<file path="src/rtl/wb_arbiter.sv">
// Writeback arbiter: merges ALU results and buffered load results onto the single register-file write port, and tracks pending writes so decode can stall.
// Latency: an ALU result reaches wen one edge after sampling; a load takes two edges through the FIFO (one edge with WB_ARB_BYPASS_EN when the FIFO is empty and no ALU write competes).
// Backpressure: the ALU path has none and always wins; loads are held off by o_mem_ready once the FIFO is full. Optional feature macro: WB_ARB_BYPASS_EN.
module wb_arbiter #(
  parameter int DEPTH = 4
) (
  input  logic                       clk,
  input  logic                       reset_n,
  // single-cycle ALU results
  input  logic                       i_alu_valid,
  input  logic [4:0]                 i_alu_rd,
  input  logic [31:0]                i_alu_data,
  // load / long-latency results, valid-ready
  input  logic                       i_mem_valid,
  input  logic [4:0]                 i_mem_rd,
  input  logic [31:0]                i_mem_data,
  output logic                       o_mem_ready,
  // scoreboard allocation from issue
  input  logic                       i_alloc_valid,
  input  logic [4:0]                 i_alloc_rd,
  // decode source lookups
  input  logic [4:0]                 i_rs1,
  input  logic [4:0]                 i_rs2,
  output logic                       o_rs1_busy,
  output logic                       o_rs2_busy,
  // register-file write port
  output logic                       o_wen,
  output logic [4:0]                 o_wreg,
  output logic [31:0]                o_wdata,
  output logic [$clog2(DEPTH+1)-1:0] o_fifo_count
);

  localparam int PW = (DEPTH > 1) ? $clog2(DEPTH) : 1;
  localparam int CW = $clog2(DEPTH + 1);

  // FIFO state
  logic [PW-1:0] r_head;
  logic [PW-1:0] r_tail;
  logic [CW-1:0] r_count;
  logic [4:0]    r_fifo_rd   [DEPTH];
  logic [31:0]   r_fifo_data [DEPTH];

  // write-port registers
  logic          r_wen;
  logic [4:0]    r_wreg;
  logic [31:0]   r_wdata;

  // pending-write scoreboard; x0 is never tracked
  logic [31:1]   r_pending;

  logic          w_full;
  logic          w_empty;
  logic          w_mem_acc;
  logic          w_alu_win;
  logic          w_pop;
  logic          w_push;
  logic          w_bypass;
  logic          w_nx_wen;
  logic [4:0]    w_nx_wreg;
  logic [31:0]   w_nx_wdata;
  logic [31:1]   w_pend_nx;
  logic [31:0]   w_pend_full;

  assign w_full      = (r_count == CW'(DEPTH));
  assign w_empty     = (r_count == '0);
  assign o_mem_ready = ~w_full & reset_n;

  // A load handshake completes on valid&ready; writes to x0 are swallowed here.
  assign w_mem_acc = i_mem_valid & o_mem_ready & (i_mem_rd != 5'd0);

  // ALU writes to x0 do not use the port, which frees the slot for a pop.
  assign w_alu_win = i_alu_valid & (i_alu_rd != 5'd0);
  assign w_pop     = ~w_alu_win & ~w_empty;

`ifdef WB_ARB_BYPASS_EN
  // Empty FIFO and idle port: the load skips the buffer and writes next cycle.
  assign w_bypass = w_mem_acc & w_empty & ~w_alu_win;
`else
  assign w_bypass = 1'b0;
`endif

  assign w_push = w_mem_acc & ~w_bypass;

  // Fixed-priority selection of the next write: ALU, then FIFO head, then bypassed load.
  always_comb begin
    w_nx_wen   = 1'b0;
    w_nx_wreg  = r_wreg;
    w_nx_wdata = r_wdata;
    if (w_alu_win) begin
      w_nx_wen   = 1'b1;
      w_nx_wreg  = i_alu_rd;
      w_nx_wdata = i_alu_data;
    end else if (w_pop) begin
      w_nx_wen   = 1'b1;
      w_nx_wreg  = r_fifo_rd[r_head];
      w_nx_wdata = r_fifo_data[r_head];
    end else if (w_bypass) begin
      w_nx_wen   = 1'b1;
      w_nx_wreg  = i_mem_rd;
      w_nx_wdata = i_mem_data;
    end
  end

  // Register the write port; reg/data hold their last value while wen is low.
  always_ff @(posedge clk) begin
    if (!reset_n) begin
      r_wen   <= 1'b0;
      r_wreg  <= 5'd0;
      r_wdata <= 32'd0;
    end else begin
      r_wen <= w_nx_wen;
      if (w_nx_wen) begin
        r_wreg  <= w_nx_wreg;
        r_wdata <= w_nx_wdata;
      end
    end
  end

  // FIFO pointers and occupancy; a simultaneous push and pop leaves the count alone.
  always_ff @(posedge clk) begin
    if (!reset_n) begin
      r_head  <= '0;
      r_tail  <= '0;
      r_count <= '0;
    end else begin
      if (w_push) begin
        r_tail <= r_tail + PW'(1);
      end
      if (w_pop) begin
        r_head <= r_head + PW'(1);
      end
      case ({w_push, w_pop})
        2'b10:   r_count <= r_count + CW'(1);
        2'b01:   r_count <= r_count - CW'(1);
        default: r_count <= r_count;
      endcase
    end
  end

  // FIFO storage; contents are meaningless until pushed, so no reset is needed.
  always_ff @(posedge clk) begin
    if (w_push) begin
      r_fifo_rd[r_tail]   <= i_mem_rd;
      r_fifo_data[r_tail] <= i_mem_data;
    end
  end

  // Next scoreboard: clear the register being written, then let a new allocation re-set it.
  always_comb begin
    w_pend_nx = r_pending;
    for (int i = 1; i < 32; i++) begin
      if (w_nx_wen && (w_nx_wreg == 5'(i))) begin
        w_pend_nx[i] = 1'b0;
      end
      if (i_alloc_valid && (i_alloc_rd == 5'(i))) begin
        w_pend_nx[i] = 1'b1;
      end
    end
  end

  // Scoreboard register; reset drops every pending bit.
  always_ff @(posedge clk) begin
    if (!reset_n) begin
      r_pending <= '0;
    end else begin
      r_pending <= w_pend_nx;
    end
  end

  // Bit 0 is hard-wired low so x0 never reports busy.
  assign w_pend_full = {r_pending, 1'b0};
  assign o_rs1_busy  = w_pend_full[i_rs1];
  assign o_rs2_busy  = w_pend_full[i_rs2];

  assign o_wen        = r_wen;
  assign o_wreg       = r_wreg;
  assign o_wdata      = r_wdata;
  assign o_fifo_count = r_count;

endmodule

</file>
<file path="config.mk">
export PLATFORM = ihp-sg13g2
export DESIGN_NAME = wb_arbiter
export DESIGN_NICKNAME = d
export VERILOG_FILES = /design/src/rtl/wb_arbiter.sv
export SDC_FILE = /design/constraint.sdc
export NUM_CORES = 1
export LEC_CHECK = 0
export BUFFER_PORTS_ARGS = -buffer_cell sg13g2_buf_2
export CORE_AREA = 20 20 233 236
export CTS_CLUSTER_DIAMETER = 150
export DETAILED_ROUTE_END_ITERATION = 8
export DIE_AREA = 0 0 253 256
export HOLD_SLACK_MARGIN = 0.03
export PLACE_DENSITY_LB_ADDON = 0.25
export SLEW_MARGIN = 5
export SYNTH_ARGS = -nofsm -noshare
export SYNTH_HDL_FRONTEND = slang
export SYNTH_SLANG_ARGS = --single-unit
</file>
<file path="constraint.sdc">
create_clock -name clk -period 1.4 [get_ports clk]
set_input_delay 0.28 -clock clk [delete_from_list [all_inputs] [get_ports clk]]
set_output_delay 0.28 -clock clk [all_outputs]
set_load 0.1 [all_outputs]
</file>
; Yosys cells after proc, flatten, opt, wreduce, memory -nomap -nowiden
; Memories as Yosys holds them, arrays and structs flattened. A register that Yosys moved wholly into a read port is not among the register bits.
; Index checks and enable logic that the tools add are counted.
; W data, S select, Z words.
[op_classes]
n_mux = 79
reduce_logical = 99
n_addsub = 4
n_bitwise = 8
eq_ne = 65
n_lt_le_gt_ge = 2
[ops]
columns = operator, count
row1 = $eq A5 B5 Y1 const B, 32
row2 = $eq A5 B4 Y1 const B, 16
row3 = $mux W1, 68
row4 = $reduce_bool A2 Y1, 33
row5 = $mux W32, 2
row6 = $logic_and A1 B1 Y1, 62
row7 = $eq A5 B3 Y1 const B, 8
row8 = $eq A5 B2 Y1 const B, 4
row9 = $lt A5 B6 Y1 const B, 2
row10 = $bmux W1 S5, 2
row11 = $eq A5 B1 Y1 const B, 2
row12 = $mux W5, 2
row13 = $reduce_bool A5 Y1, 2
row14 = $mux W2, 4
row15 = $pmux W3 S2, 1
row16 = $and A1 B1 Y1, 5
row17 = $add A2 B1 Y2 const B, 2
row18 = $add A3 B1 Y3 const B, 1
row19 = $eq A3 B3 Y1 const B, 1
row20 = $logic_not A3 Y1, 1
row21 = $not A1 Y1, 3
row22 = $sub A3 B1 Y3 const B, 1
row23 = $eq A2 B1 Y1 const B, 1
row24 = $eq A2 B2 Y1 const B, 1
row25 = $reduce_and A2 Y1, 1
[totals]
ramBits = 148
out_inout_bits = 44
reg_bits = 76
mem_count = 2
[mem_list]
columns = name, depth, width, rd, rd_clocked_by_memory_dff, write_ports, line_no
row1 = r_fifo_data, 4, 32, 1, 1, 1, 41  ; logic [31:0] r_fifo_data [DEPTH];
row2 = r_fifo_rd, 4, 5, 1, 1, 1, 40  ; logic [4:0] r_fifo_rd [DEPTH];

; Depth between registers and ports, before layout
; Gate-level depths: netlist of the first run.
[depth]
word_depth = 10
ltp_mapped = 9
depth_no_buf = 6

; Least setup slack after synthesis of the first run
; No wires, ideal clock.
[synth_timing]
path_kind = reg2reg
from = reg r_count[1], in the netlist o_fifo_count[1]
to = reg r_pending[2] (netlist name)
period_less_slack_ns = 1.641
stages_incl_launch_ff = 10
arrival_time_ns = 1.516
setup_time_ns = 0.125
setup_slack_ns = -0.241
path_cell_list = dfrbpq_1 > buf_4 > or3_1 > buf_8 > mux2_1 > mux2_1 > or2_1 > buf_4 > o21ai_1 > o21ai_1
[synth_between]
elab_chain_len = 8
elab_cells_between_ends = 10
classes_between = eq/ne (1) / mux (4) / bitwise (2) / reduce/logical (3)
[synth_rtl]
columns = element, line_no
row1 = "start, declared", 39  ; logic [CW-1:0] r_count;
row2 = "start signal, assigned", 133  ; 2'b10: r_count <= r_count + CW'(1);
row3 = "start signal, assigned", 134  ; 2'b01: r_count <= r_count - CW'(1);
row4 = "start signal, assigned", 135  ; default: r_count <= r_count;
row5 = $logic_not A3 Y1 (*), 65  ; assign w_empty = (r_count == '0);
row6 = $not A1 Y1 (*), 73  ; assign w_pop = ~w_alu_win & ~w_empty;
row7 = $and A1 B1 Y1 (*), 73
row8 = $mux W5, 93  ; end else if (w_pop) begin
row9 = $mux W5, 89  ; if (w_alu_win) begin
row10 = $eq A5 B2 Y1, 152  ; if (w_nx_wen && (w_nx_wreg == 5'(i))) begin
row11 = $logic_and A1 B1 Y1 (*), 152
row12 = $reduce_bool A2 Y1 (no source line) (*), n/a
row13 = "end signal, assigned", 166  ; r_pending <= w_pend_nx;
row14 = "end, declared", 49  ; logic [31:1] r_pending;
; Mark *: on every way between the ends. The rest lies on a longest branch, timed or not.
; A chain may end at the register's enable or synchronous reset.

==> impl_metrics.tcl, run 1 <==
set metrics [dict create \
    outcome "finished with violations" \
    violations "negative setup slack" \
    fin_crit_ps 1430 \
    drc 0 \
    hold_path.class "primary input to register" \
    worstPathArrival_ps 1590 \
    clk_pin_slew_ps 30 \
    placed_area_sq_um 23800 \
    gr-usage-all-layers 0.0781 \
    antennaDiodeCount 0 \
    ys.flop_type "dfrbpq_1" \
    tap_cells 0 \
    clk_latency_ps 290 \
    cts_root_buf "buf_8" \
    routabilityCongestion 0.542 \
    peakVddDrop_mv 7.45 \
    cts_tree "done" \
    drtIter0Drc 248 \
    yosysMostFrequentCell "dfrbpq_1" \
    dp_slack_ps -272 \
    dieArea_sq_um 64800 \
    cts_buffers 38 \
    fin_crit_sh 1.02 \
    setup_viol_count_final 10 \
    routed_via_density 5.50 \
    ff2ff_path_depth 8 \
    worst-setup-path-type "register to register" \
    synthCells 858 \
    netlist_top_cells_area "dfrbpq_1 55%, mux2_1 14%, mux4_1 10%" \
    yosys-top-cells-count "226 x dfrbpq_1, 159 x mux2_1, 108 x and2_1, 70 x o21ai_1, 67 x a21oi_1" \
    synth_seq_cells 226 \
    fillers 2296 \
    multi_input_area_sq_um 8180 \
    io_pins 138 \
    syn_area_sq_um 20100 \
    fmax_mhz 700 \
    cp.required_ps 1560 \
    wl_per_cell_microns 28.4 \
    grt-ovfl-total 0 \
    synth.avg_cell_area_sq_um 23.4 \
    route.vias.total 7454 \
    finalHoldViolations 0 \
    ctsHoldBuffers 0 \
    die_y_microns 256 \
    finalSetupTns_ps -149 \
    hpwl_microns 29700 \
    rsz0062_at_grt "true" \
    cts.sinks 226 \
    htree_levels 3 \
    dp.cells 1299 \
    grt_pass1_wl_microns 58300 \
    core_area_sq_um 45000 \
    fp.dieW_microns 253 \
    synth_cell_type_count 29 \
    drt-pass1-iter-count 4 \
    cts.path.max_buffers 3 \
    start_kind "register" \
    final_core_util 0.577 \
    r2r-end "r_pending[6]" \
    p_per_area_nw_per_um2 748 \
    yosysWarningCount 1 \
    grt_max_degree 9 \
    worst_pin_slew_ps 280 \
    initial_core_util 0.446 \
    drtAntennaViolNets 0 \
    stdcell_count 1356 \
    grt_pass1_vias 8223 \
    drive_gt1_frac 0.212 \
    cap_violations 0 \
    fin_area_sq_um 25900 \
    fin_nets 1448 \
    endpoint_kind "register" \
    finalWorstSetupSlack_ps -29.1 \
    wl_microns 38500 \
    r2r_slack_ps -30 \
    seq_area_frac_synth 0.552 \
    drv_fanout 0 \
    seqCellArea_sq_um 11100 \
    synth_largest_area_cell "dfrbpq_1" \
    fin_skew_ps 9.58 \
    portBuffers 137 \
    cp_max_fo 8 \
    synth_top_area_frac 0.552 \
    area.growth.synth_to_final_pct 29.4 \
    maxSlewViolCount 0 \
    antenna_found_initial 0 \
    relSlewSlack 0.888 \
    endpoint "r_pending[6]" \
    row_count 56 \
    p_leak_uw 1.39 \
]
-- cells in the final DEF (no fill, tap or decap), types with 14 or more instances in the layout --
cell / instances
buf_4: 22
tiehi: 226
buf_2: 159
buf_16: 39
nor2_1: 37
dfrbpq_1: 212
dfrbpq_2: 14
buf_8: 38
buf_1: 80
and2_1: 108
o21ai_1: 70
mux2_1: 155
a21oi_1: 66
mux4_1: 55
-- sequential cells by signal, summed over array words and instances (netlist names), named ones only --
name / count
r_tail: 2
o_wen: 1
r_fifo_rd: 20
r_head: 2
o_wdata: 32
r_fifo_data: 128
o_wreg: 5
r_pending: 31
o_fifo_count: 3
-- worst min path at each step --
stage,from,endpoint,slack (ps),cells past startpoint
2_1_floorplan,r_fifo_data[1][10],r_fifo_data[1][10],300,1
3_3_place_gp,r_fifo_data[2][20],r_fifo_data[2][20],310,1
3_5_place_dp,r_fifo_data[1][6],r_fifo_data[1][6],310,1
4_1_cts,i_mem_data[30],r_fifo_data[2][30],180,2
5_1_grt,i_mem_data[9],r_fifo_data[3][9],170,2
6_report,i_mem_data[30],r_fifo_data[2][30],200,2
-- what timing repair did --
| item | CTS | global route |
|---|---|---|
| cloned | 0 | 0 |
| resized for setup | 17 | 39 |
| endpoints found under the setup margin | 97 | 164 |
| pin swaps | 3 | 21 |
| setup buffers | 4 | 11 |
-- kinds of logic (layout without fill, tap and decap cells) --
logic type | Yosys count | in the layout | share of synthesized area
multiplexers | 214 | 214 | 0.248
buffers and inverters | 69 | 342 | 0.0417
AO/OA/AOI/OAI | 141 | 141 | 0.0647
other | 1 | 226 | 0.000362
flip-flops | 226 | 226 | 0.552
AND/OR/NAND/NOR | 201 | 201 | 0.0884
XOR/XNOR | 6 | 6 | 0.00434
-- per-layer routing --
| metal | GRT usage | wire length (microns) |
|---|---|---|
| Metal2 | 0.185 | 20100 |
| Metal3 | 0.131 | 17800 |
| Metal4 | 0.00203 | 619 |
| Metal5 | 0 | 0 |
-- metrics by stage --
| stage | hold slack (ps) | total power [uW] |
|---|---|---|
| after global placement | 308 | 13400 |
| after CTS | 183 | 19400 |
| after floorplan | 299 | 12700 |
| after global routing | 172 | 20000 |
| final | 203 | 19400 |
| after detailed placement | 310 | 13500 |
-- cell type report --
class                           count  share of cell area
Multi-Input combinational cell    562               0.315
Tie cell                          226              0.0632
Timing Repair Buffer              296               0.127
Clock buffer                       42              0.0659
Sequential cell                   226               0.428
Inverter                            4            0.000909
-- critical path, cell delays in order, from the launching register on --
cell	delay, ps
dfrbpq_2	250
buf_8	100
mux4_1	260
mux2_1	130
mux2_2	160
nand2b_1	120
buf_8	110
o21ai_1	100
o21ai_1	80
-- power by group --
part | total, uW | switching, uW | internal [uW]
clock | 5840 | 1960 | 3890
sequential | 10500 | 353 | 10100
combinational | 3100 | 1510 | 1590
total | 19400 | 3820 | 15600
(Power assumes the default switching activity.)
==> inputs of run 2 (changes only) <==
--- a/config.mk
+++ b/config.mk
@@ -5,13 +5,14 @@
 export SDC_FILE = /design/constraint.sdc
 export NUM_CORES = 1
 export LEC_CHECK = 0
-export BUFFER_PORTS_ARGS = -buffer_cell sg13g2_buf_2
 export CORE_AREA = 20 20 233 236
 export CTS_CLUSTER_DIAMETER = 150
 export DETAILED_ROUTE_END_ITERATION = 8
 export DIE_AREA = 0 0 253 256
+export DONT_BUFFER_PORTS = 1
 export HOLD_SLACK_MARGIN = 0.03
 export PLACE_DENSITY_LB_ADDON = 0.25
+export RECOVER_POWER = 100
 export SLEW_MARGIN = 5
 export SYNTH_ARGS = -nofsm -noshare
 export SYNTH_HDL_FRONTEND = slang
==> constraint.sdc (replaced) <==
create_clock -name clk -period 1.8 [get_ports clk]
set_input_delay 0.36 -clock clk [delete_from_list [all_inputs] [get_ports clk]]
set_output_delay 0.36 -clock clk [all_outputs]
set_load 0.1 [all_outputs]
==> run 2 against run 1 <==
  * The run now ends clean
  * Clock skew is 2.8 ps lower
  * Sequential share of layout area grew 4.7 points
  * Hold slack worse by 40 ps
  * Design area is 10% lower
  * Core utilization is 5.8 points lower
  * Critical path type unchanged
  * Highest routed layer unchanged
==> impl_metrics.tcl, run 2 (same netlist as run 1, synthesis figures left out) <==
set metrics [dict create \
    drv_fanout 0 \
    row_count 56 \
    cp_max_fo 8 \
    cts.sinks 226 \
    die_y_microns 256 \
    drt-pass1-iter-count 4 \
    endpoint_kind "register" \
    cts_tree "done" \
    gr-usage-all-layers 0.0736 \
    grt_pass1_wl_microns 54600 \
    worstPathArrival_ps 1810 \
    area.growth.synth_to_final_pct 16.4 \
    cpMaxStageDelayCell "buf_1" \
    cts_root_buf "buf_8" \
    drive_gt1_frac 0.0617 \
    fin_skew_ps 6.79 \
    seqCellArea_sq_um 11100 \
    fin_crit_ps 1640 \
    tap_cells 0 \
    fillers 2428 \
    wl_metal4_microns 104 \
    portBuffers 0 \
    io_pins 138 \
    peakVddDrop_mv 8.42 \
    fp.dieW_microns 253 \
    cts.path.max_buffers 3 \
    finalHoldViolations 0 \
    routed_via_density 5.84 \
    drtIter0Drc 216 \
    worst-setup-path-type "register to register" \
    route.vias.total 6716 \
    whs_ps 164 \
    wl_per_cell_microns 31.5 \
    cap_violations 0 \
    start_kind "register" \
    layout_common_cells "226 x dfrbpq_1, 226 x tiehi, 159 x mux2_1" \
    initial_core_util 0.446 \
    antenna_found_initial 0 \
    wl_metal2_microns 18800 \
    critPathMaxStageDelay_ps 310 \
    fin_crit_sh 0.911 \
    hold_path.class "primary input to register" \
    fin_nets 1242 \
    clk_latency_ps 290 \
    regMostFlops "r_fifo_data" \
    maxSlewViolCount 0 \
    outcome "completed" \
    clk_pin_slew_ps 30 \
    p_leak_uw 1.50 \
    largest_register_ffs 128 \
    drtAntennaViolNets 0 \
    multi_input_area_sq_um 8140 \
    cp_cell_sequence "nand2b_1 > o21ai_1 > nor2_2 > buf_1 > nand2_1 > nor2_2 > buf_1 > mux2_1" \
    hpwl_microns 27000 \
    relSlewSlack 0.796 \
    routabilityCongestion 0.552 \
    finalSetupTns_ps 0 \
    ctsHoldBuffers 0 \
    worst_pin_slew_ps 511 \
    grt-ovfl-total 0 \
    antennaDiodeCount 0 \
    wl_microns 36200 \
    setup_viol_count_final 0 \
    grt_pass1_vias 7424 \
    grt_max_degree 82 \
    power.total_uw 14600 \
    htree_levels 3 \
    fmax_mhz 610 \
    cts_setup_buffers 0 \
    dr_wl_metal3_microns 17200 \
    core_area_sq_um 45000 \
    drc 0 \
    p_per_area_nw_per_um2 627 \
    dieArea_sq_um 64800 \
    rsz0062_at_grt "false" \
    cts_buffers 38 \
    cp.required_ps 1970 \
]
[run 2: path summary, 6_finish.rpt]
kind                                         start            endpoint  slack [ps]  depth (start not counted)
worst min-delay path                       reset_n     o_fifo_count[1]         160                          1
worst max register to register     o_fifo_count[2]   r_fifo_data[1][6]         160                          8
worst min register to register  r_fifo_data[0][15]  r_fifo_data[0][15]         310                          1
worst max-delay path               o_fifo_count[2]   r_fifo_data[1][6]         160                          8
[run 2: per-stage QoR]
step                setup WS [ps]   util  cells  instance area (sq um)
detailed placement           4.39  0.482   1108                  21700
global placement             26.1  0.482   1108                  21700
global route                 18.2  0.519   1150                  23300
CTS                          21.6  0.520   1150                  23400
finish                        160  0.519   1150                  23300
floorplan                    23.2      -   1083                  21700
[run 2: what timing repair did]
item / in CTS / in global routing
endpoints found under the hold margin: 0 / 0
resized for setup: 1 / 4
endpoints found under the setup margin: 1 / 15
gates cloned: 0 / 0
[run 2: power by group]
group | total, uW | internal (uW) | switching, uW
Sequential | 8420 | 7850 | 571
Combinational | 1680 | 958 | 727
Clock | 4540 | 3020 | 1510
Total | 14600 | 11800 | 2810
[run 2: critical path, delay by kind of cell (launching register included)]
kind | cells | cell delay [ps]
and+or+nand+nor | 4 | 470
buffers and inverters | 2 | 440
muxes | 1 | 230
DFF | 1 | 220
AOI/OAI and AO/OA | 1 | 160
[run 2: metal layers]
metal   track usage  share of wire  vias to the layer above
Metal5            0              0                        -
Metal4            0         0.0029                        0
Metal3        0.128           0.48                       17
Metal2        0.171           0.52                     3018
Metal1            -              -                     3681
[run 2: final cells by class]
cell class,instances,share of cell area
multi-input cells,562,0.348
repair buffers,90,0.0329
tie cells,226,0.0703
flip-flops and latches,226,0.474
inverters,4,0.000933
clock buffers,42,0.0732
==> inputs of run 3 (changes only) <==
--- a/config.mk
+++ b/config.mk
@@ -5,10 +5,11 @@
 export SDC_FILE = /design/constraint.sdc
 export NUM_CORES = 1
 export LEC_CHECK = 0
-export CORE_AREA = 20 20 233 236
+export ABC_AREA = 1
+export CORE_AREA = 20 20 236 239
 export CTS_CLUSTER_DIAMETER = 150
 export DETAILED_ROUTE_END_ITERATION = 8
-export DIE_AREA = 0 0 253 256
+export DIE_AREA = 0 0 256 259
 export DONT_BUFFER_PORTS = 1
 export HOLD_SLACK_MARGIN = 0.03
 export PLACE_DENSITY_LB_ADDON = 0.25
==> run 3 against run 2 <==
  * Hold slack better by 2.1 ps
  * Core utilization is 0.13 points higher
  * Synthesized area increased by 2.9%
  * Critical path depth grew 2
  * Sequential share of layout area fell by 1.6 points
  * Via count increased by 46%
  * Clock power hardly changed
  * Non-clock buffer count is 51 higher
  * Critical endpoint is now o_rs2_busy
  * Largest power group unchanged
==> impl_metrics.tcl, run 3 <==
set metrics [dict create \
    outcome "completed" \
    dp_slack_ps 134 \
    synth_top_area_frac 0.537 \
    relSlewSlack 0.787 \
    largest_register_ffs 128 \
    regMostFlops "r_fifo_data" \
    fin_crit_sh 0.932 \
    combPwrFrac 0.165 \
    rsz0062_at_grt "false" \
    final_core_util 0.520 \
    clk_latency_ps 290 \
    die_y_microns 259 \
    start_kind "primary input" \
    area.growth.synth_to_final_pct 17.1 \
    cp.required_ps 1440 \
    cts_root_buf "buf_8" \
    fp.dieW_microns 256 \
    maxSlewViolCount 0 \
    cts_buffers 38 \
    switching_power_uw 4640 \
    netlist_top_cells_area "dfrbpq_1 54%, o21ai_1 11%, a21oi_1 8.8%" \
    wl_metal2_microns 22700 \
    seq_area_frac_synth 0.537 \
    seqPwrFrac 0.568 \
    drt-pass1-iter-count 5 \
    layout_common_cells "241 x o21ai_1, 239 x nand2_1, 226 x dfrbpq_1, 226 x tiehi, 198 x a21oi_1" \
    swShare 0.272 \
    final_common_cell "o21ai_1" \
    route.vias.total 9836 \
    ys.flop_type "dfrbpq_1" \
    grt_max_degree 39 \
    clk_pin_slew_ps 20 \
    htree_levels 3 \
    yosysMostFrequentCell "o21ai_1" \
    drtAntennaViolNets 0 \
    cts_resized 0 \
    cts.path.max_buffers 3 \
    fmax_mhz 596 \
    synth_seq_cells 226 \
    antennaDiodeCount 0 \
    grt-ovfl-total 0 \
    synth_largest_area_cell "dfrbpq_1" \
    peakVddDrop_mv 11.5 \
    synth_cell_type_count 28 \
    worstPathArrival_ps 1320 \
    finalHoldViolations 0 \
    fillers 2700 \
    yosys-top-cells-count "241 x o21ai_1, 236 x nand2_1, 226 x dfrbpq_1, 199 x a21oi_1" \
    routabilityCongestion 0.504 \
    fin_crit_ps 1680 \
    wl_metal4_microns 1020 \
    p_per_area_nw_per_um2 707 \
    top_layer_used "Metal4" \
    hold_path.class "primary input to register" \
    worst-setup-path-type "primary input to primary output" \
    fin_skew_ps 12.1 \
    synthCells 1366 \
    finalWorstSetupSlack_ps 123 \
    io_pins 138 \
    intPower_uw 12400 \
    grt_pass1_vias 9848 \
    drive_gt1_frac 0.0429 \
    syn_area_sq_um 20600 \
    setup_viol_count_final 0 \
    drtIter0Drc 518 \
    row_count 57 \
    drc 0 \
    ctsHoldBuffers 0 \
    worst_pin_slew_ps 534 \
    routed_via_density 5.86 \
    hpwl_microns 35100 \
    gr-usage-all-layers 0.0879 \
    cap_violations 0 \
    cts_setup_buffers 0 \
    cts_tree "done" \
    portBuffers 0 \
    grt_pass1_wl_microns 67700 \
    p_leak_uw 1.50 \
    clockPowerShare 0.266 \
    synth.avg_cell_area_sq_um 15.1 \
    hold_depth 2 \
    dieArea_sq_um 66300 \
    finalSetupTns_ps 0 \
    core_area_sq_um 46400 \
    initial_core_util 0.444 \
    wl_per_cell_microns 26.4 \
    drv_fanout 0 \
    tap_cells 0 \
    yosysWarningCount 1 \
    antenna_found_initial 0 \
    cp_max_fo 19 \
    wl_microns 44300 \
    endpoint_kind "primary output" \
    cts.sinks 226 \
    dr_wl_metal3_microns 20600 \
    fin_nets 1770 \
    ff2ff_path_depth 10 \
]
## run 3: worst paths after layout
path	start	endpoint	slack [ps]
setup / recovery	i_rs2[2]	o_rs2_busy	120
hold / removal	reset_n	o_fifo_count[0]	170
setup reg to reg	register	r_pending[13]	140
hold reg to reg	r_fifo_data[0][23]	r_fifo_data[0][23]	290
## run 3: logic make-up (layout without fill, tap and decap cells)
logic type	Yosys count	after routing	synth area share
AO/OA/AOI/OAI	458	458	0.203
other	1	226	0.000352
flip-flops	226	226	0.537
AND/OR/NAND/NOR	476	476	0.186
buffers and inverters	205	292	0.0733
## run 3: stage by stage
step,power (uW),hold slack [ps],area [sq um],std cells
global route,17800,140,24100,1678
floorplan,11700,266,22300,1591
detailed placement,12600,280,22500,1636
finish,17100,166,24100,1678
global placement,12500,277,22500,1636
CTS,17200,148,24200,1678
## run 3: worst max-delay path, stage by stage
cell and delay (ps):
inv_1 90, buf_1 200, a21oi_1 110, o21ai_1 50
nand3_1 120, o21ai_1 70, a22oi_1 80, nor2_1 80
a21oi_2 50, buf_8 110
## run 3: area by class of cell
type	count	area (sq um)	area share
inverters	109	615	0.0255
tie cells	226	1640	0.0679
repair buffers	141	1080	0.0449
multi-input cells	934	8030	0.332
flip-flops and latches	226	11100	0.459
clock buffers	42	1710	0.0708
## run 3: power groups by stage
| stage | Clock, uW | Sequential (uW) | Combinational, uW |
|---|---|---|---|
| after floorplan | 0 | 9740 | 1960 |
| after global placement | 0 | 9760 | 2790 |
| after detailed placement | 0 | 9770 | 2840 |
| after CTS | 4590 | 9720 | 2860 |
| after global routing | 4770 | 9800 | 3200 |
| final | 4550 | 9700 | 2820 |
## run 3: routing by layer
metal   up-vias  global-route usage
Metal3      166               0.145
Metal4        0            0.000467
Metal5        -                   0
Metal2     4513               0.214
Metal1     5157                   -
